## src/rtl/coffee_pkg.sv

```systemverilog
// rtl/coffee_pkg.sv - shared types and constants for the coffee machine datapath
//
// Purpose: unit type shared by the coin counter, subtractor and change dispenser,
//          the dispenser state encoding and the value of each coin in units of 100.
// Ports:   none (package).
package coffee_pkg;

  // Money in units of 100 (0..15 = 0..1500).
  typedef logic [3:0] coin_units_t;

  typedef enum logic [2:0] {
    IDLE   = 3'd0,
    SELECT = 3'd1,
    PULSE  = 3'd2,
    GAP    = 3'd3,
    DONE   = 3'd4
  } dispenser_state_t;

  localparam coin_units_t COIN_500_UNITS = 4'd5;
  localparam coin_units_t COIN_100_UNITS = 4'd1;

endpackage

```

## src/rtl/cycle_countdown_module.sv

```systemverilog
// rtl/cycle_countdown_module.sv - reloadable 8-bit down counter timing pulse and gap phases
//
// Purpose: loaded with a phase length on entry to a timed phase, counts down to 1 and
//          flags the last cycle of that phase.
// Ports:   clock, reset (async active-low), load, load_value[7:0], enable -> expired.
module cycle_countdown_module (
  input  logic       clock,
  input  logic       reset,
  input  logic       load,
  input  logic [7:0] load_value,
  input  logic       enable,
  output logic       expired
);

  logic [7:0] count_q;
  logic [7:0] count_d;

  always_comb begin
    count_d = count_q;
    if (load) begin
      count_d = load_value;
    end else if (enable && (count_q > 8'd1)) begin
      count_d = count_q - 8'd1;
    end
  end

  always_ff @(posedge clock or negedge reset) begin
    if (!reset) begin
      count_q <= '0;
    end else begin
      count_q <= count_d;
    end
  end

  // A phase loaded with N lasts N cycles: the final one is the cycle showing 1.
  assign expired = (count_q == 8'd1);

endmodule

```

## src/rtl/change_dispenser_module.sv

```systemverilog
// rtl/change_dispenser_module.sv - greedy coin payout of a change amount as eject pulses
//
// Purpose: turns a change total (units of 100) into 500 then 100 coin eject pulses,
//          with a busy/done handshake for the top-level FSM.
// Ports:   clock, reset (async active-low), start, change[3:0], hopper_500_empty
//          -> eject_500, eject_100, busy, done, remaining[3:0].
module change_dispenser_module
  import coffee_pkg::*;
#(
  parameter int unsigned PULSE_CYCLES = 2,
  parameter int unsigned GAP_CYCLES   = 1
) (
  input  logic        clock,
  input  logic        reset,
  input  logic        start,
  input  coin_units_t change,
  input  logic        hopper_500_empty,
  output logic        eject_500,
  output logic        eject_100,
  output logic        busy,
  output logic        done,
  output coin_units_t remaining
);

  dispenser_state_t state_q, state_d;
  coin_units_t      remaining_q, remaining_d;
  logic             coin_sel_500_q, coin_sel_500_d;
  logic             eject_500_q, eject_500_d;
  logic             eject_100_q, eject_100_d;
  logic             busy_q, busy_d;
  logic             done_q, done_d;

  logic       cnt_load;
  logic [7:0] cnt_value;
  logic       cnt_enable;
  logic       cnt_expired;

  cycle_countdown_module u_countdown (
    .clock      (clock),
    .reset      (reset),
    .load       (cnt_load),
    .load_value (cnt_value),
    .enable     (cnt_enable),
    .expired    (cnt_expired)
  );

  assign cnt_enable = (state_q == PULSE) || (state_q == GAP);

  // State register
  always_ff @(posedge clock or negedge reset) begin
    if (!reset) begin
      state_q        <= IDLE;
      remaining_q    <= '0;
      coin_sel_500_q <= 1'b0;
      eject_500_q    <= 1'b0;
      eject_100_q    <= 1'b0;
      busy_q         <= 1'b0;
      done_q         <= 1'b0;
    end else begin
      state_q        <= state_d;
      remaining_q    <= remaining_d;
      coin_sel_500_q <= coin_sel_500_d;
      eject_500_q    <= eject_500_d;
      eject_100_q    <= eject_100_d;
      busy_q         <= busy_d;
      done_q         <= done_d;
    end
  end

  // Next-state logic
  always_comb begin
    state_d        = state_q;
    remaining_d    = remaining_q;
    coin_sel_500_d = coin_sel_500_q;
    cnt_load       = 1'b0;
    cnt_value      = '0;
    unique case (state_q)
      IDLE: begin
        if (start) begin
          remaining_d = change;
          state_d     = SELECT;
        end
      end
      SELECT: begin
        if (remaining_q == '0) begin
          state_d = DONE;
        end else begin
          // The coin choice is frozen here, so hopper changes mid-pulse do not matter.
          coin_sel_500_d = (remaining_q >= COIN_500_UNITS) && !hopper_500_empty;
          state_d        = PULSE;
          cnt_load       = 1'b1;
          cnt_value      = 8'(PULSE_CYCLES);
        end
      end
      PULSE: begin
        if (cnt_expired) begin
          remaining_d = remaining_q - (coin_sel_500_q ? COIN_500_UNITS : COIN_100_UNITS);
          state_d     = GAP;
          cnt_load    = 1'b1;
          cnt_value   = 8'(GAP_CYCLES);
        end
      end
      GAP: begin
        if (cnt_expired) begin
          state_d = SELECT;
        end
      end
      DONE: begin
        state_d = IDLE;
      end
      default: begin
        state_d = IDLE;
      end
    endcase
  end

  // Outputs decoded from the upcoming state so the registered copies line up with it.
  always_comb begin
    eject_500_d = (state_d == PULSE) && coin_sel_500_d;
    eject_100_d = (state_d == PULSE) && !coin_sel_500_d;
    busy_d      = (state_d != IDLE);
    done_d      = (state_d == DONE);
  end

  assign eject_500 = eject_500_q;
  assign eject_100 = eject_100_q;
  assign busy      = busy_q;
  assign done      = done_q;
  assign remaining = remaining_q;

endmodule

```

## config.mk

```make
export PLATFORM = asap7
export DESIGN_NAME = change_dispenser_module
export DESIGN_NICKNAME = d
export VERILOG_FILES = /design/src/rtl/coffee_pkg.sv /design/src/rtl/cycle_countdown_module.sv /design/src/rtl/change_dispenser_module.sv
export SDC_FILE = /design/constraint.sdc
export NUM_CORES = 1
export LEC_CHECK = 0
export BUFFER_PORTS_ARGS = -buffer_cell BUFx3_ASAP7_75t_R
export CELL_PAD_IN_SITES_DETAIL_PLACEMENT = 0
export CELL_PAD_IN_SITES_GLOBAL_PLACEMENT = 1
export CORE_ASPECT_RATIO = 1.4
export CORE_UTILIZATION = 49
export CORNER = BC
export CTS_CLUSTER_DIAMETER = 10
export DETAILED_ROUTE_END_ITERATION = 10
export GPL_TIMING_DRIVEN = 0
export HOLD_SLACK_MARGIN = 2.0
export PLACE_DENSITY = 0.84
export SLEW_MARGIN = 5
export SYNTH_ARGS = -nofsm -noshare
export SYNTH_HDL_FRONTEND = slang
export SYNTH_HIERARCHICAL = 1
export SYNTH_MINIMUM_KEEP_SIZE = 0
export SYNTH_SLANG_ARGS = --single-unit
export TNS_END_PERCENT = 100
```

## constraint.sdc

```tcl
# times in ps, capacitances in fF
create_clock -name clock -period 475 [get_ports clock]
set_clock_uncertainty 5 [all_clocks]
set_input_delay 47.5 -clock clock [delete_from_list [all_inputs] [get_ports clock]]
set_output_delay 47.5 -clock clock [all_outputs]
set_load 0.5 [all_outputs]
```

==> results of run 1 <==
## critical path, delay by kind of cell (launching register included)
family          cells  cell delay, ps
buf+inv             1              24
simple gates        5             125
flops               1              55
compound gates      1              25
## state kept, by name, summed over array words and instances (netlist names)
| name | count |
|---|---|
| coin_sel_500_q | 1 |
| u_countdown/count_q | 8 |
| remaining | 4 |
| busy | 1 |
| state_q | 2 |
| done | 1 |
| eject_100 | 1 |
| eject_500 | 1 |
## logic make-up (layout without fill, tap and decap cells)
| logic type | after synthesis | count (layout) |
|---|---|---|
| AND/OR/NAND/NOR | 42 | 42 |
| AO/OA/AOI/OAI | 36 | 36 |
| adder cells (fa/ha/maj) | 1 | 1 |
| other | 3 | 25 |
| flip-flops | 19 | 19 |
| buffers and inverters | 26 | 45 |
## path summary, 6_finish.rpt
check,endpoint,slack (ps),depth (start not counted)
min in group clock,remaining[3],18,3
min reg2reg,remaining[3],40,1
max in group asynchronous,u_countdown/count_q[6],446,1
max reg2reg,u_countdown/count_q[3],228,7
min,u_countdown/count_q[1],8,1
max,u_countdown/count_q[3],228,7
## cells in the mapped netlist, types with 3 or more instances
master                    n
OA21x2_ASAP7_75t_R        5
DFFASRHQNx1_ASAP7_75t_R  19
AND3x1_ASAP7_75t_R        6
NAND2x1_ASAP7_75t_R       6
AND4x1_ASAP7_75t_R        3
AOI211x1_ASAP7_75t_R      4
INVx1_ASAP7_75t_R        21
AO21x1_ASAP7_75t_R       11
AO221x1_ASAP7_75t_R       3
AND4x2_ASAP7_75t_R        3
OR3x1_ASAP7_75t_R         5
OA211x2_ASAP7_75t_R       3
AND2x2_ASAP7_75t_R       10
## metal layers
| metal | up-vias | track usage (%) |
|---|---|---|
| M1 | 505 | - |
| M2 | 732 | 13.9 |
| M3 | 61 | 15.3 |
| M5 | 0 | 2.62 |
| M4 | 13 | 1.04 |
| M6 | 0 | 0 |
| M7 | - | 0 |
## per-stage QoR
| step | worst slack (ps) | power [mW] | cells | hold WS (ps) |
|---|---|---|---|---|
| global route | 226 | 0.359 | 218 | 7.37 |
| CTS | 231 | 0.346 | 218 | 8.22 |
| finish | 228 | 0.345 | 218 | 7.76 |
| global placement | 235 | 0.315 | 214 | 39.0 |
| floorplan | 247 | 0.282 | 149 | 25.6 |
| detailed placement | 234 | 0.316 | 214 | 39.4 |
## cell type report
class / instances / area share, %
flip-flops and latches: 19 / 33.6
plain buffers: 3 / 1.70
clock buffers: 4 / 1.36
well taps: 50 / 6.80
repair buffers: 15 / 6.12
inverters: 23 / 5.24
multi-input cells: 79 / 40.1
tie cells: 25 / 5.10
## where the power goes
| group | total [mW] | switching, mW | internal (mW) |
|---|---|---|---|
| Sequential | 0.127 | 0.0292 | 0.0974 |
| Clock | 0.0299 | 0.0186 | 0.0113 |
| Combinational | 0.189 | 0.0861 | 0.102 |
==> impl_results.md, run 1 <==
* Run status: finished clean
* Post-synthesis sequential element count at 19
* Ys flop type: DFFASRHQNx1_ASAP7_75t_R
* Synthesized-area fraction occupied by xor and xnor cells at 0%
* Path type of the worst min-delay path: in -> async
* Area enclosed by the die boundary at 63.7 sq um
* Source of the worst register-to-register timing path: u_countdown/count_q[1]
* Final number of max-transition violations at 0
* Maximum vdd ir drop at 5110 uV
* Area taken by multi-input logic gates at 8.59 sq um
* DRT antenna net count at 0
* Power Dens Cells at 16100 mW/mm^2
* Biggest area contributors in the synthesized netlist: DFFASRHQNx1_ASAP7_75t_R (41%), AO21x1_ASAP7_75t_R (5.5%), INVx1_ASAP7_75t_R (5.3%)
* Cell-by-cell trace of the critical path: AND4x2 > AND3x1 > AND2x2 > OR2x2 > BUFx2 > OR5x1 > OA222x2
* Sequential cell area fraction in the yosys report at 41.4%
* Buffer count from post-CTS setup fixing at 0
* Gpl congestion at 0.519
* Number of filler instances in the final layout at 200
* Minimum clock period after layout at 247 ps
* Fin. Hold Viols at 0
* Global-route wire length before repair at 559 um
* Number of standard cells after synthesis at 127
* Hold buffers post-CTS at 0
* Initial cell density of the core at 51.9%
* Max frequency at 4.05 GHz
* Leading cell types in the layout, fill and taps excluded: INVx1_ASAP7_75t_R (21), DFFASRHQNx1_ASAP7_75t_R (19), TIEHIx1_ASAP7_75t_R (19), BUFx3_ASAP7_75t_R (15), AO21x1_ASAP7_75t_R (11)
* Worst path arrival time at 266 ps
* Final period util at 52.0%
* Clock transition at the registers of the reported paths at 25 ps
* Wire length on M2 at 118 um
* Total M3 wirelength after detailed routing at 177 um
* Sinks on the clock net at 19
* Number of violations reported at the end of detailed-routing iteration 0 at 44
* Top routing layer in use: M5
* Amount of wire on M4 after detailed routing at 14 um
* Layout overhead on the synthesized area at 23.1%
* Synth warnings at 33
* Final standard cell utilization of the core at 63.9%
* Total iterations of the first detailed-routing run at 2
* Worst-path fanout max at 10
* I/O pin count at 16
* Synthesized-area fraction occupied by and/or/nand/nor cells at 22.9%
* Worst-case clock buffer depth at 2
* Drt drc at 0
* Y dimension of the die at 9.05 um
* Max stage delay cell, worst path: DFFASRHQNx1_ASAP7_75t_R
* Detail-routed via count per cell at 6.01
* Synth cell types at 35
* Count of H-tree levels built during CTS at 1
* Post-route design area at 21.4 sq um
* Number of standard-cell rows in the floorplan at 25
* Share of cells above drive strength 1 at 31.0%
* Number of maximum-capacitance violations at 0
* Number of buffers inserted by port buffering at 15
* Average wire per standard cell at 1.47 um
* DR vias at 1311
* Crit Path Class: reg -> reg
* Count of instances resized after the clock tree is built at 0
* Critical Path RT at 494 ps
* Instance area at placement at 21.1 sq um
* Cell accounting for the most synthesized area: DFFASRHQNx1_ASAP7_75t_R
* GRT overflow at 0
* HPWL Detailed at 249 um
* Dominant combinational cell family by area after synthesis: compound AO/OA/AOI/OAI gates
* Number of setup violations in the final report at 0
* Pin count of the biggest net entering global routing at 20
* Worst Setup Start Kind: flop
* Slew of the pin with the lowest slew margin at 50.9 ps
* Antenna Diode Count at 0
* RSZ-0062 raised after global routing: no
* Later-pin clock latency in the skew report at 34 ps
* Core Footprint at 33.5 sq um
* Mean instance size in the synthesized netlist at 0.137 sq um
* Fraction of registers with async set/reset at 100%
* Via count of the first global-routing pass at 1245
* Tot GR Track Use at 6.80%
* CTS tree: done
* Delay of the slowest cell on the worst path at 55 ps
* Register area at 7.20 sq um
* Share of the synthesized area in the top cell type at 41.4%
* Netlist area before placement at 17.4 sq um
* Final TNS setup at 0 ps
* Compound-cell area share of the yosys netlist at 25.3%
* Critical Path End Type: flop
* Most common cell after layout, fill and taps aside: INVx1_ASAP7_75t_R
* Adder and majority cell fraction of the synthesized area at 1.17%
* Number of CTS-inserted buffers at 3
* Detailed Route WL at 321 um
* Max transition margin at 84.1%
* Horizontal die dimension at 7.04 um
* Total Nets Final at 178
* Source of the critical timing path: u_countdown/count_q[1]
* Leakage dissipation at 10.7 nW
* Clock root buffer master: BUFx2_ASAP7_75t_R
No activity file was read; power rests on OpenSTA's default activity.
==> inputs of run 2 (changes only) <==
--- a/config.mk
+++ b/config.mk
@@ -5,17 +5,18 @@
 export SDC_FILE = /design/constraint.sdc
 export NUM_CORES = 1
 export LEC_CHECK = 0
+export ABC_AREA = 1
 export BUFFER_PORTS_ARGS = -buffer_cell BUFx3_ASAP7_75t_R
 export CELL_PAD_IN_SITES_DETAIL_PLACEMENT = 0
 export CELL_PAD_IN_SITES_GLOBAL_PLACEMENT = 1
 export CORE_ASPECT_RATIO = 1.4
-export CORE_UTILIZATION = 49
+export CORE_UTILIZATION = 47
 export CORNER = BC
 export CTS_CLUSTER_DIAMETER = 10
 export DETAILED_ROUTE_END_ITERATION = 10
 export GPL_TIMING_DRIVEN = 0
 export HOLD_SLACK_MARGIN = 2.0
-export PLACE_DENSITY = 0.84
+export PLACE_DENSITY = 0.8
 export SLEW_MARGIN = 5
 export SYNTH_ARGS = -nofsm -noshare
 export SYNTH_HDL_FRONTEND = slang
==> constraint.sdc (replaced) <==
# times in ps, capacitances in fF
create_clock -name clock -period 250 [get_ports clock]
set_clock_uncertainty 5 [all_clocks]
set_input_delay 25 -clock clock [delete_from_list [all_inputs] [get_ports clock]]
set_output_delay 25 -clock clock [all_outputs]
set_load 0.5 [all_outputs]
==> run 2 against run 1 <==
Compared with the run above:
- final area up 23%
- synthesized cell count grew 20%
- total power rose to 2.9 times the previous value
- global-route usage shrank 1.2 points
- via count fell by 2.8%
- sequential cell count unchanged
- fmax grew 2.8%
- clock-buffer cell count stayed put
- combinational power rose to 3.6 times the previous value
- non-clock buffer count up 11
- critical path depth increased by 3
==> impl_results.md, run 2 <==
* Critical Path End Type: flop (unchanged)
* Number of flip-flops under the largest register name at 8 (unchanged)
* Minimum clock period after layout at 240 ps (was 247 ps)
* Final TNS setup at 0 ps (unchanged)
* Core Footprint at 44.0 sq um (was 33.5 sq um)
* Netlist area before placement at 21.1 sq um (was 17.4 sq um)
* Layout overhead on the synthesized area at 25.1% (was 23.1%)
* Clock network fraction of total power at 5.8% (was 8.7%)
* Leakage dissipation at 13.7 nW (was 10.7 nW)
* Biggest area contributors in the synthesized netlist: DFFASRHQNx1_ASAP7_75t_R (34%), OAI21x1_ASAP7_75t_R (8.3%), NAND2x1_ASAP7_75t_R (7.1%) (was DFFASRHQNx1_ASAP7_75t_R (41%), AO21x1_ASAP7_75t_R (5.5%), INVx1_ASAP7_75t_R (5.3%))
* Drt drc at 0 (unchanged)
* Clock root buffer master: BUFx2_ASAP7_75t_R (unchanged)
* Gpl congestion at 0.502 (was 0.519)
* Max frequency at 4.17 GHz (was 4.05 GHz)
* Maximum vdd ir drop at 11000 uV (was 5110 uV)
* Count of H-tree levels built during CTS at 1 (unchanged)
* Sequential cell area fraction in the yosys report at 34.2% (was 41.4%)
* Slew of the pin with the lowest slew margin at 65.1 ps (was 50.9 ps)
* Via count of the first global-routing pass at 1366 (was 1245)
* Average wire per standard cell at 1.18 um (was 1.47 um)
* Later-pin clock latency in the skew report at 34 ps (about the same)
* Compound-cell area share of the yosys netlist at 18.0% (was 25.3%)
* Horizontal die dimension at 7.66 um (was 7.04 um)
* Number of standard cells after synthesis at 153 (was 127)
* Number of setup violations in the final report at 0 (unchanged)
* DR vias at 1274 (was 1311)
* Y dimension of the die at 9.92 um (was 9.05 um)
* Pin count of the biggest net entering global routing at 20 (unchanged)
* Number of buffers inserted by port buffering at 15 (unchanged)
* Count of cells along the worst register-to-register path at 10 (was 7)
* Source of the critical timing path: u_countdown/count_q[4] (was u_countdown/count_q[1])
* Origin of the worst min-delay path: hopper_500_empty
* Number of maximum-capacitance violations at 0 (unchanged)
* CTS tree: done (unchanged)
* Synth cell types at 27 (was 35)
* Sinks on the clock net at 19 (unchanged)
* Dominant combinational cell family by area after synthesis: simple AND/OR/NAND/NOR gates (was compound AO/OA/AOI/OAI gates)
* GRT overflow at 0 (unchanged)
* Path type of the worst min-delay path: in -> reg (was in -> async)
* Detail-routed via count per cell at 4.83 (was 6.01)
* Combinational share of power at 69.5% (was 54.6%)
* Post-route worst setup slack at 9.91 ps (was 228 ps)
* Critical Path RT at 267 ps (was 494 ps)
* Synth warnings at 33 (unchanged)
* Int Power at 0.509 mW (was 0.211 mW)
* RSZ-0062 raised after global routing: no (unchanged)
* Max stage delay cell, worst path: DFFASRHQNx1_ASAP7_75t_R (unchanged)
* Detailed Route WL at 312 um (was 321 um)
* DRT antenna net count at 0 (unchanged)
* Number of cells in the finished layout apart from fillers at 264 (was 218)
* Synthesized-area fraction occupied by and/or/nand/nor cells at 32.5% (was 22.9%)
* Global-route wire length before repair at 556 um (was 559 um)
* Worst-case clock buffer depth at 2 (unchanged)
* Fraction of registers with async set/reset at 100% (unchanged)
* Worst min-delay path endpoint: coin_sel_500_q
* Total iterations of the first detailed-routing run at 2 (unchanged)
* Delay of the slowest cell on the worst path at 52 ps (was 55 ps)
* Worst Hold Path Cells at 4
* Register bank with the most flops: u_countdown/count_q (unchanged)
* Clock transition at the registers of the reported paths at 24 ps (was 25 ps)
* Worst R2R Setup Slack at 10 ps (was 228 ps)
* Ys flop type: DFFASRHQNx1_ASAP7_75t_R (unchanged)
* Ranking of synthesized cells by instance count: INVx1_ASAP7_75t_R (23), DFFASRHQNx1_ASAP7_75t_R (19), NAND2x1_ASAP7_75t_R (17) (was INVx1_ASAP7_75t_R (21), DFFASRHQNx1_ASAP7_75t_R (19), AO21x1_ASAP7_75t_R (11))
* Cell accounting for the most synthesized area: DFFASRHQNx1_ASAP7_75t_R (unchanged)
* Adder and majority cell fraction of the synthesized area at 0.970% (was 1.17%)
* Crit path buffers/inverters at 2 (was 1)
* Number of CTS-inserted buffers at 3 (unchanged)
* Number of violations reported at the end of detailed-routing iteration 0 at 17 (was 44)
* Post-synthesis sequential element count at 19 (unchanged)
* Cell-by-cell trace of the critical path: NAND2x2 > NOR2x2 > AND3x1 > INVx3 > NOR3x2 > AO21x1 > BUFx4f > NOR2x2 > OAI21x1 > NAND2x2 (was AND4x2 > AND3x1 > AND2x2 > OR2x2 > BUFx2 > OR5x1 > OA222x2)
* Sw Pwr at 0.480 mW (was 0.134 mW)
* Minimum setup slack after placement at -2.32 ps (was 234 ps)
* Tot GR Track Use at 5.61% (was 6.80%)
* Share of the synthesized area in the top cell type at 34.2% (was 41.4%)
* Initial cell density of the core at 47.9% (was 51.9%)
* Reg power frac at 24.7% (was 36.7%)
* Source of the worst register-to-register timing path: u_countdown/count_q[4] (was u_countdown/count_q[1])
* I/O pin count at 16 (unchanged)
* Leading cell types in the layout, fill and taps excluded: INVx1_ASAP7_75t_R (23), BUFx3_ASAP7_75t_R (20), DFFASRHQNx1_ASAP7_75t_R (19), TIEHIx1_ASAP7_75t_R (19), NAND2x1_ASAP7_75t_R (17) (was INVx1_ASAP7_75t_R (21), DFFASRHQNx1_ASAP7_75t_R (19), TIEHIx1_ASAP7_75t_R (19), BUFx3_ASAP7_75t_R (15), AO21x1_ASAP7_75t_R (11))
* Power Dens Cells at 37600 mW/mm^2 (was 16100 mW/mm^2)
* Most common cell in the synthesized netlist: INVx1_ASAP7_75t_R (unchanged)
* Share of cells above drive strength 1 at 35.9% (was 31.0%)
* Family of cells with the greatest summed delay on the critical path: simple AND/OR/NAND/NOR gates (unchanged)
* Number of standard-cell rows in the floorplan at 29 (was 25)
* HPWL Detailed at 252 um (was 249 um)
* Run status: finished clean (unchanged)
* Fin. Hold Viols at 0 (unchanged)
* Mean instance size in the synthesized netlist at 0.138 sq um (was 0.137 sq um)
* Tot Pwr at 0.989 mW (was 0.345 mW)
* Most common cell after layout, fill and taps aside: INVx1_ASAP7_75t_R (unchanged)
* Fraction of power spent switching nets at 48.5% (was 38.8%)
* Max transition margin at 79.7% (was 84.1%)
* Number of cells in the design after placement at 248 (was 214)
* Total Nets Final at 216 (was 178)
* Worst path arrival time at 257 ps (was 266 ps)
* Antenna Diode Count at 0 (unchanged)
* Crit Path Class: reg -> reg (unchanged)
* Synthesized-area fraction occupied by xor and xnor cells at 4.57% (was 0%)
* Area enclosed by the die boundary at 75.9 sq um (was 63.7 sq um)
* Endpoint of the lowest-slack register-to-register path: u_countdown/count_q[6] (was u_countdown/count_q[3])
* Worst Setup Start Kind: flop (unchanged)
* Final number of max-transition violations at 0 (unchanged)
* Hold slack at 7.78 ps (was 7.76 ps)
* Final period util at 96.0% (was 52.0%)
* Worst-path fanout max at 11 (was 10)
-- run 2: per-layer routing --
metal	track usage [%]	wire, um
M5	2.11	12
M7	0	0
M2	10.0	103
M6	0	0
M4	1.58	12
M3	13.1	183
-- run 2: repair_timing --
action	CTS	global route
gates cloned	0	1
hold buffers	6	0
setup buffers	4	1
gates resized for setup	0	1
endpoints found under the hold margin	23	0
pin swaps	0	0
setup endpoints to repair	6	7
-- run 2: how the worst max path moves through the flow --
stage | endpoint | depth (start not counted) | slack, ps
after floorplan | u_countdown/count_q[6] | 10 | 12
after global placement | u_countdown/count_q[6] | 10 | -1
after detailed placement | u_countdown/count_q[6] | 10 | -2
after CTS | u_countdown/count_q[6] | 10 | 2
after global routing | u_countdown/count_q[6] | 10 | 0.7
final | u_countdown/count_q[6] | 10 | 10
-- run 2: power by group through the flow --
stage          Combinational [mW]  Sequential, mW  Clock, mW
6_report                    0.688           0.244     0.0576
5_1_grt                     0.720           0.248     0.0617
4_1_cts                     0.681           0.245     0.0589
3_5_place_dp                0.651           0.257          0
3_3_place_gp                0.644           0.255          0
2_1_floorplan               0.578           0.251          0
-- run 2: logic make-up (layout without fill, tap and decap cells) --
logic type,Yosys count,in the layout
DFF,19,19
other,3,25
adders and majority gates,1,1
buffers and inverters,31,61
and+or+nand+nor,60,61
AOI/OAI and AO/OA,33,33
xor gates and xnor gates,6,6
-- run 2: final cells by class --
class                           instances  area [sq um]
Clock buffer                            4         0.292
Inverter                               28          1.39
Timing Repair Buffer                   26          2.19
Multi-Input combinational cell        101          12.0
Buffer                                  3         0.525
Fill cell                             267          17.6
Tap cell                               58          1.69
Tie cell                               25          1.09
Sequential cell                        19          7.20
-- run 2: stage by stage --
| step | util (%) | cell area (sq um) |
|---|---|---|
| after floorplan | - | 22.0 |
| after global placement | 56.9 | 25.0 |
| after detailed placement | 56.9 | 25.0 |
| after CTS | 59.4 | 26.1 |
| after global routing | 59.9 | 26.3 |
| final | 59.9 | 26.3 |
-- run 2: worst min-delay path: cells and delay by family --
| kind | cells | cell delay, ps |
|---|---|---|
| buffers and inverters | 1 | 9 |
| AND/OR/NAND/NOR | 2 | 17 |
| AO/OA/AOI/OAI | 1 | 9 |
==> inputs of run 3 (changes only) <==
--- a/config.mk
+++ b/config.mk
@@ -5,18 +5,18 @@
 export SDC_FILE = /design/constraint.sdc
 export NUM_CORES = 1
 export LEC_CHECK = 0
-export ABC_AREA = 1
 export BUFFER_PORTS_ARGS = -buffer_cell BUFx3_ASAP7_75t_R
 export CELL_PAD_IN_SITES_DETAIL_PLACEMENT = 0
 export CELL_PAD_IN_SITES_GLOBAL_PLACEMENT = 1
 export CORE_ASPECT_RATIO = 1.4
-export CORE_UTILIZATION = 47
+export CORE_UTILIZATION = 46
 export CORNER = BC
 export CTS_CLUSTER_DIAMETER = 10
 export DETAILED_ROUTE_END_ITERATION = 10
 export GPL_TIMING_DRIVEN = 0
 export HOLD_SLACK_MARGIN = 2.0
 export PLACE_DENSITY = 0.8
+export SKIP_CTS_REPAIR_TIMING = 1
 export SLEW_MARGIN = 5
 export SYNTH_ARGS = -nofsm -noshare
 export SYNTH_HDL_FRONTEND = slang
==> run 3 against run 2 <==
Compared with the run above:
- sequential share of layout area is 5.8 points higher
- total power is 33% lower
- wire length is 7.4% higher
- final area is 18% lower
- sequential cell count stayed put
- worst hold slack worse by 1.8 ps
- combinational power is 48% lower
- die area is 12% lower
- worst setup slack worse by 2.6 ps
- critical path depth is 3 lower
==> impl_results.md, run 3 (synthesized netlist as in run 1, its figures left out) <==
* Run status: finished clean (unchanged)
* Slew of the pin with the lowest slew margin at 62.6 ps (was 65.1 ps)
* Via count of the first global-routing pass at 1238 (was 1366)
* Core Footprint at 36.0 sq um (was 44.0 sq um)
* Amount of wire on M4 after detailed routing at 16 um (was 12 um)
* Layout overhead on the synthesized area at 24.7% (was 25.1%)
* Tot Pwr at 0.658 mW (was 0.989 mW)
* Total Nets Final at 181 (was 216)
* Clock root buffer master: BUFx2_ASAP7_75t_R (unchanged)
* Fraction of power spent switching nets at 38.9% (was 48.5%)
* Most common cell after layout, fill and taps aside: INVx1_ASAP7_75t_R (unchanged)
* Detailed Route WL at 335 um (was 312 um)
* Clock network fraction of total power at 8.8% (was 5.8%)
* Number of filler instances in the final layout at 223 (was 267)
* Worst min-delay path endpoint: remaining[1] (was coin_sel_500_q)
* Reg power frac at 36.7% (was 24.7%)
* Worst Setup Start Kind: flop (unchanged)
* Int Power at 0.402 mW (was 0.509 mW)
* Clock transition at the registers of the reported paths at 25 ps (was 24 ps)
* HPWL Detailed at 260 um (was 252 um)
* Combinational share of power at 54.5% (was 69.5%)
* Average wire per standard cell at 1.50 um (was 1.18 um)
* Number of flip-flops under the largest register name at 8 (unchanged)
* Count of H-tree levels built during CTS at 1 (unchanged)
* Critical Path End Type: flop (unchanged)
* Crit Path Class: reg -> reg (unchanged)
* Power Dens Cells at 30300 mW/mm^2 (was 37600 mW/mm^2)
* DR vias at 1313 (was 1274)
* Area enclosed by the die boundary at 66.8 sq um (was 75.9 sq um)
* Drt drc at 0 (unchanged)
* Number of maximum-capacitance violations at 0 (unchanged)
* Number of buffers inserted by port buffering at 15 (unchanged)
* Leading cell types in the layout, fill and taps excluded: INVx1_ASAP7_75t_R (21), DFFASRHQNx1_ASAP7_75t_R (19), TIEHIx1_ASAP7_75t_R (19), BUFx3_ASAP7_75t_R (15), AO21x1_ASAP7_75t_R (11) (was INVx1_ASAP7_75t_R (23), BUFx3_ASAP7_75t_R (20), DFFASRHQNx1_ASAP7_75t_R (19), TIEHIx1_ASAP7_75t_R (19), NAND2x1_ASAP7_75t_R (17))
* Path type of the worst min-delay path: in -> reg (unchanged)
* Endpoint of the lowest-slack register-to-register path: u_countdown/count_q[3] (was u_countdown/count_q[6])
* Source of the critical timing path: u_countdown/count_q[1] (was u_countdown/count_q[4])
* Number of CTS-inserted buffers at 3 (unchanged)
* Detail-routed via count per cell at 5.89 (was 4.83)
* Fin. Hold Viols at 0 (unchanged)
* Origin of the worst min-delay path: change[1] (was hopper_500_empty)
* Horizontal die dimension at 7.20 um (was 7.66 um)
* Sw Pwr at 0.256 mW (was 0.480 mW)
* Y dimension of the die at 9.28 um (was 9.92 um)
* Maximum vdd ir drop at 9050 uV (was 11000 uV)
* Global routing M3 resource utilization at 14.3% (was 13.1%)
* Total iterations of the first detailed-routing run at 2 (unchanged)
* Final period util at 97.1% (was 96.0%)
* Number of setup violations in the final report at 0 (unchanged)
* CTS tree: done (unchanged)
* Worst R2R Setup Slack at 7 ps (was 10 ps)
* Number of standard-cell rows in the floorplan at 26 (was 29)
* Initial cell density of the core at 48.3% (was 47.9%)
* Register bank with the most flops: u_countdown/count_q (unchanged)
* DRT antenna net count at 0 (unchanged)
* Total M3 wirelength after detailed routing at 189 um (was 183 um)
* Worst-path fanout max at 10 (was 11)
* Source of the worst register-to-register timing path: u_countdown/count_q[1] (was u_countdown/count_q[4])
* Number of violations reported at the end of detailed-routing iteration 0 at 18 (was 17)
* Global-route wire length before repair at 544 um (was 556 um)
* Pin count of the biggest net entering global routing at 20 (unchanged)
* Tot GR Track Use at 6.42% (was 5.61%)
* Leakage dissipation at 10.8 nW (was 13.7 nW)
* RSZ-0062 raised after global routing: no (unchanged)
* Minimum clock period after layout at 243 ps (was 240 ps)
* Share of cells above drive strength 1 at 32.2% (was 35.9%)
* Count of cells along the worst register-to-register path at 7 (was 10)
* Wire length on M2 at 117 um (was 103 um)
* I/O pin count at 16 (unchanged)
* Later-pin clock latency in the skew report at 34 ps (about the same)
* Gpl congestion at 0.504 (was 0.502)
* Worst Hold Path Cells at 4 (unchanged)
* Worst-case clock buffer depth at 2 (unchanged)
* Critical Path RT at 269 ps (was 267 ps)
* Busiest metal layer after global routing: M3 (unchanged)
* GRT overflow at 0 (unchanged)
* M4 usage at 1.28% (was 1.58%)
* Antenna Diode Count at 0 (unchanged)
* Final number of max-transition violations at 0 (unchanged)
* M2 track demand over resource in global routing at 12.7% (was 10.0%)
* Max transition margin at 80.4% (was 79.7%)
* Final TNS setup at 0 ps (unchanged)
* Max frequency at 4.12 GHz (was 4.17 GHz)
* Sinks on the clock net at 19 (unchanged)
* Worst path arrival time at 262 ps (was 257 ps)
run 3: cell count changes in the layout (fill, tap and decap cells not counted), moves of 6 or more:
cell	delta
OAI21x1_ASAP7_75t_R	-14
NAND2x1_ASAP7_75t_R	-11
NOR2x1_ASAP7_75t_R	-11
AOI21x1_ASAP7_75t_R	-10
NAND2x2_ASAP7_75t_R	-10
NOR2x2_ASAP7_75t_R	-9
AO21x1_ASAP7_75t_R	+8
XOR2x2_ASAP7_75t_R	-6
run 3: metal layers:
layer,vias up,share of wire [%]
M1,511,-
M2,730,35
M3,60,56
M4,12,4.8
M5,0,3.6
M6,0,0
M7,-,0
run 3: metrics by stage:
stage	hold WS, ps	cells	utilization (%)	setup WS, ps	cell area [sq um]
2_1_floorplan	3.10	149	-	21.7	18.4
3_3_place_gp	23.6	216	58.9	9.02	21.2
3_5_place_dp	23.4	216	58.9	9.84	21.2
4_1_cts	-14.1	220	59.7	7.00	21.5
5_1_grt	6.19	223	60.3	0.896	21.7
6_report	5.95	223	60.3	7.31	21.7
run 3: power groups by stage:
| stage | sequential, mW | combinational (mW) | clock [mW] |
|---|---|---|---|
| floorplan | 0.237 | 0.299 | 0 |
| global placement | 0.245 | 0.354 | 0 |
| detailed placement | 0.246 | 0.357 | 0 |
| CTS | 0.243 | 0.358 | 0.0577 |
| global route | 0.247 | 0.376 | 0.0600 |
| finish | 0.242 | 0.359 | 0.0579 |
run 3: final cells by class:
class / count / area (sq um) / area share [%]
well taps: 52 / 1.52 / 6.98
clock buffers: 4 / 0.292 / 1.34
inverters: 23 / 1.12 / 5.17
multi-input cells: 79 / 8.59 / 39.6
tie cells: 25 / 1.09 / 5.04
plain buffers: 3 / 0.365 / 1.68
repair buffers: 18 / 1.53 / 7.05
flip-flops and latches: 19 / 7.20 / 33.2
run 3: how the worst max path moves through the flow:
stage | endpoint | slack [ps]
floorplan | u_countdown/count_q[3] | 22
global placement | u_countdown/count_q[3] | 9
detailed placement | u_countdown/count_q[3] | 10
CTS | u_countdown/count_q[3] | 7
global route | u_countdown/count_q[3] | 0.9
finish | u_countdown/count_q[3] | 7
run 3: worst max-delay path, cell delays in order (launching register included):
cell                     delay (ps)
DFFASRHQNx1_ASAP7_75t_R          55
AND4x2_ASAP7_75t_R               37
AND3x1_ASAP7_75t_R               28
AND2x2_ASAP7_75t_R               18
OR2x2_ASAP7_75t_R                18
BUFx2_ASAP7_75t_R                24
OR5x1_ASAP7_75t_R                21
OA222x2_ASAP7_75t_R              25
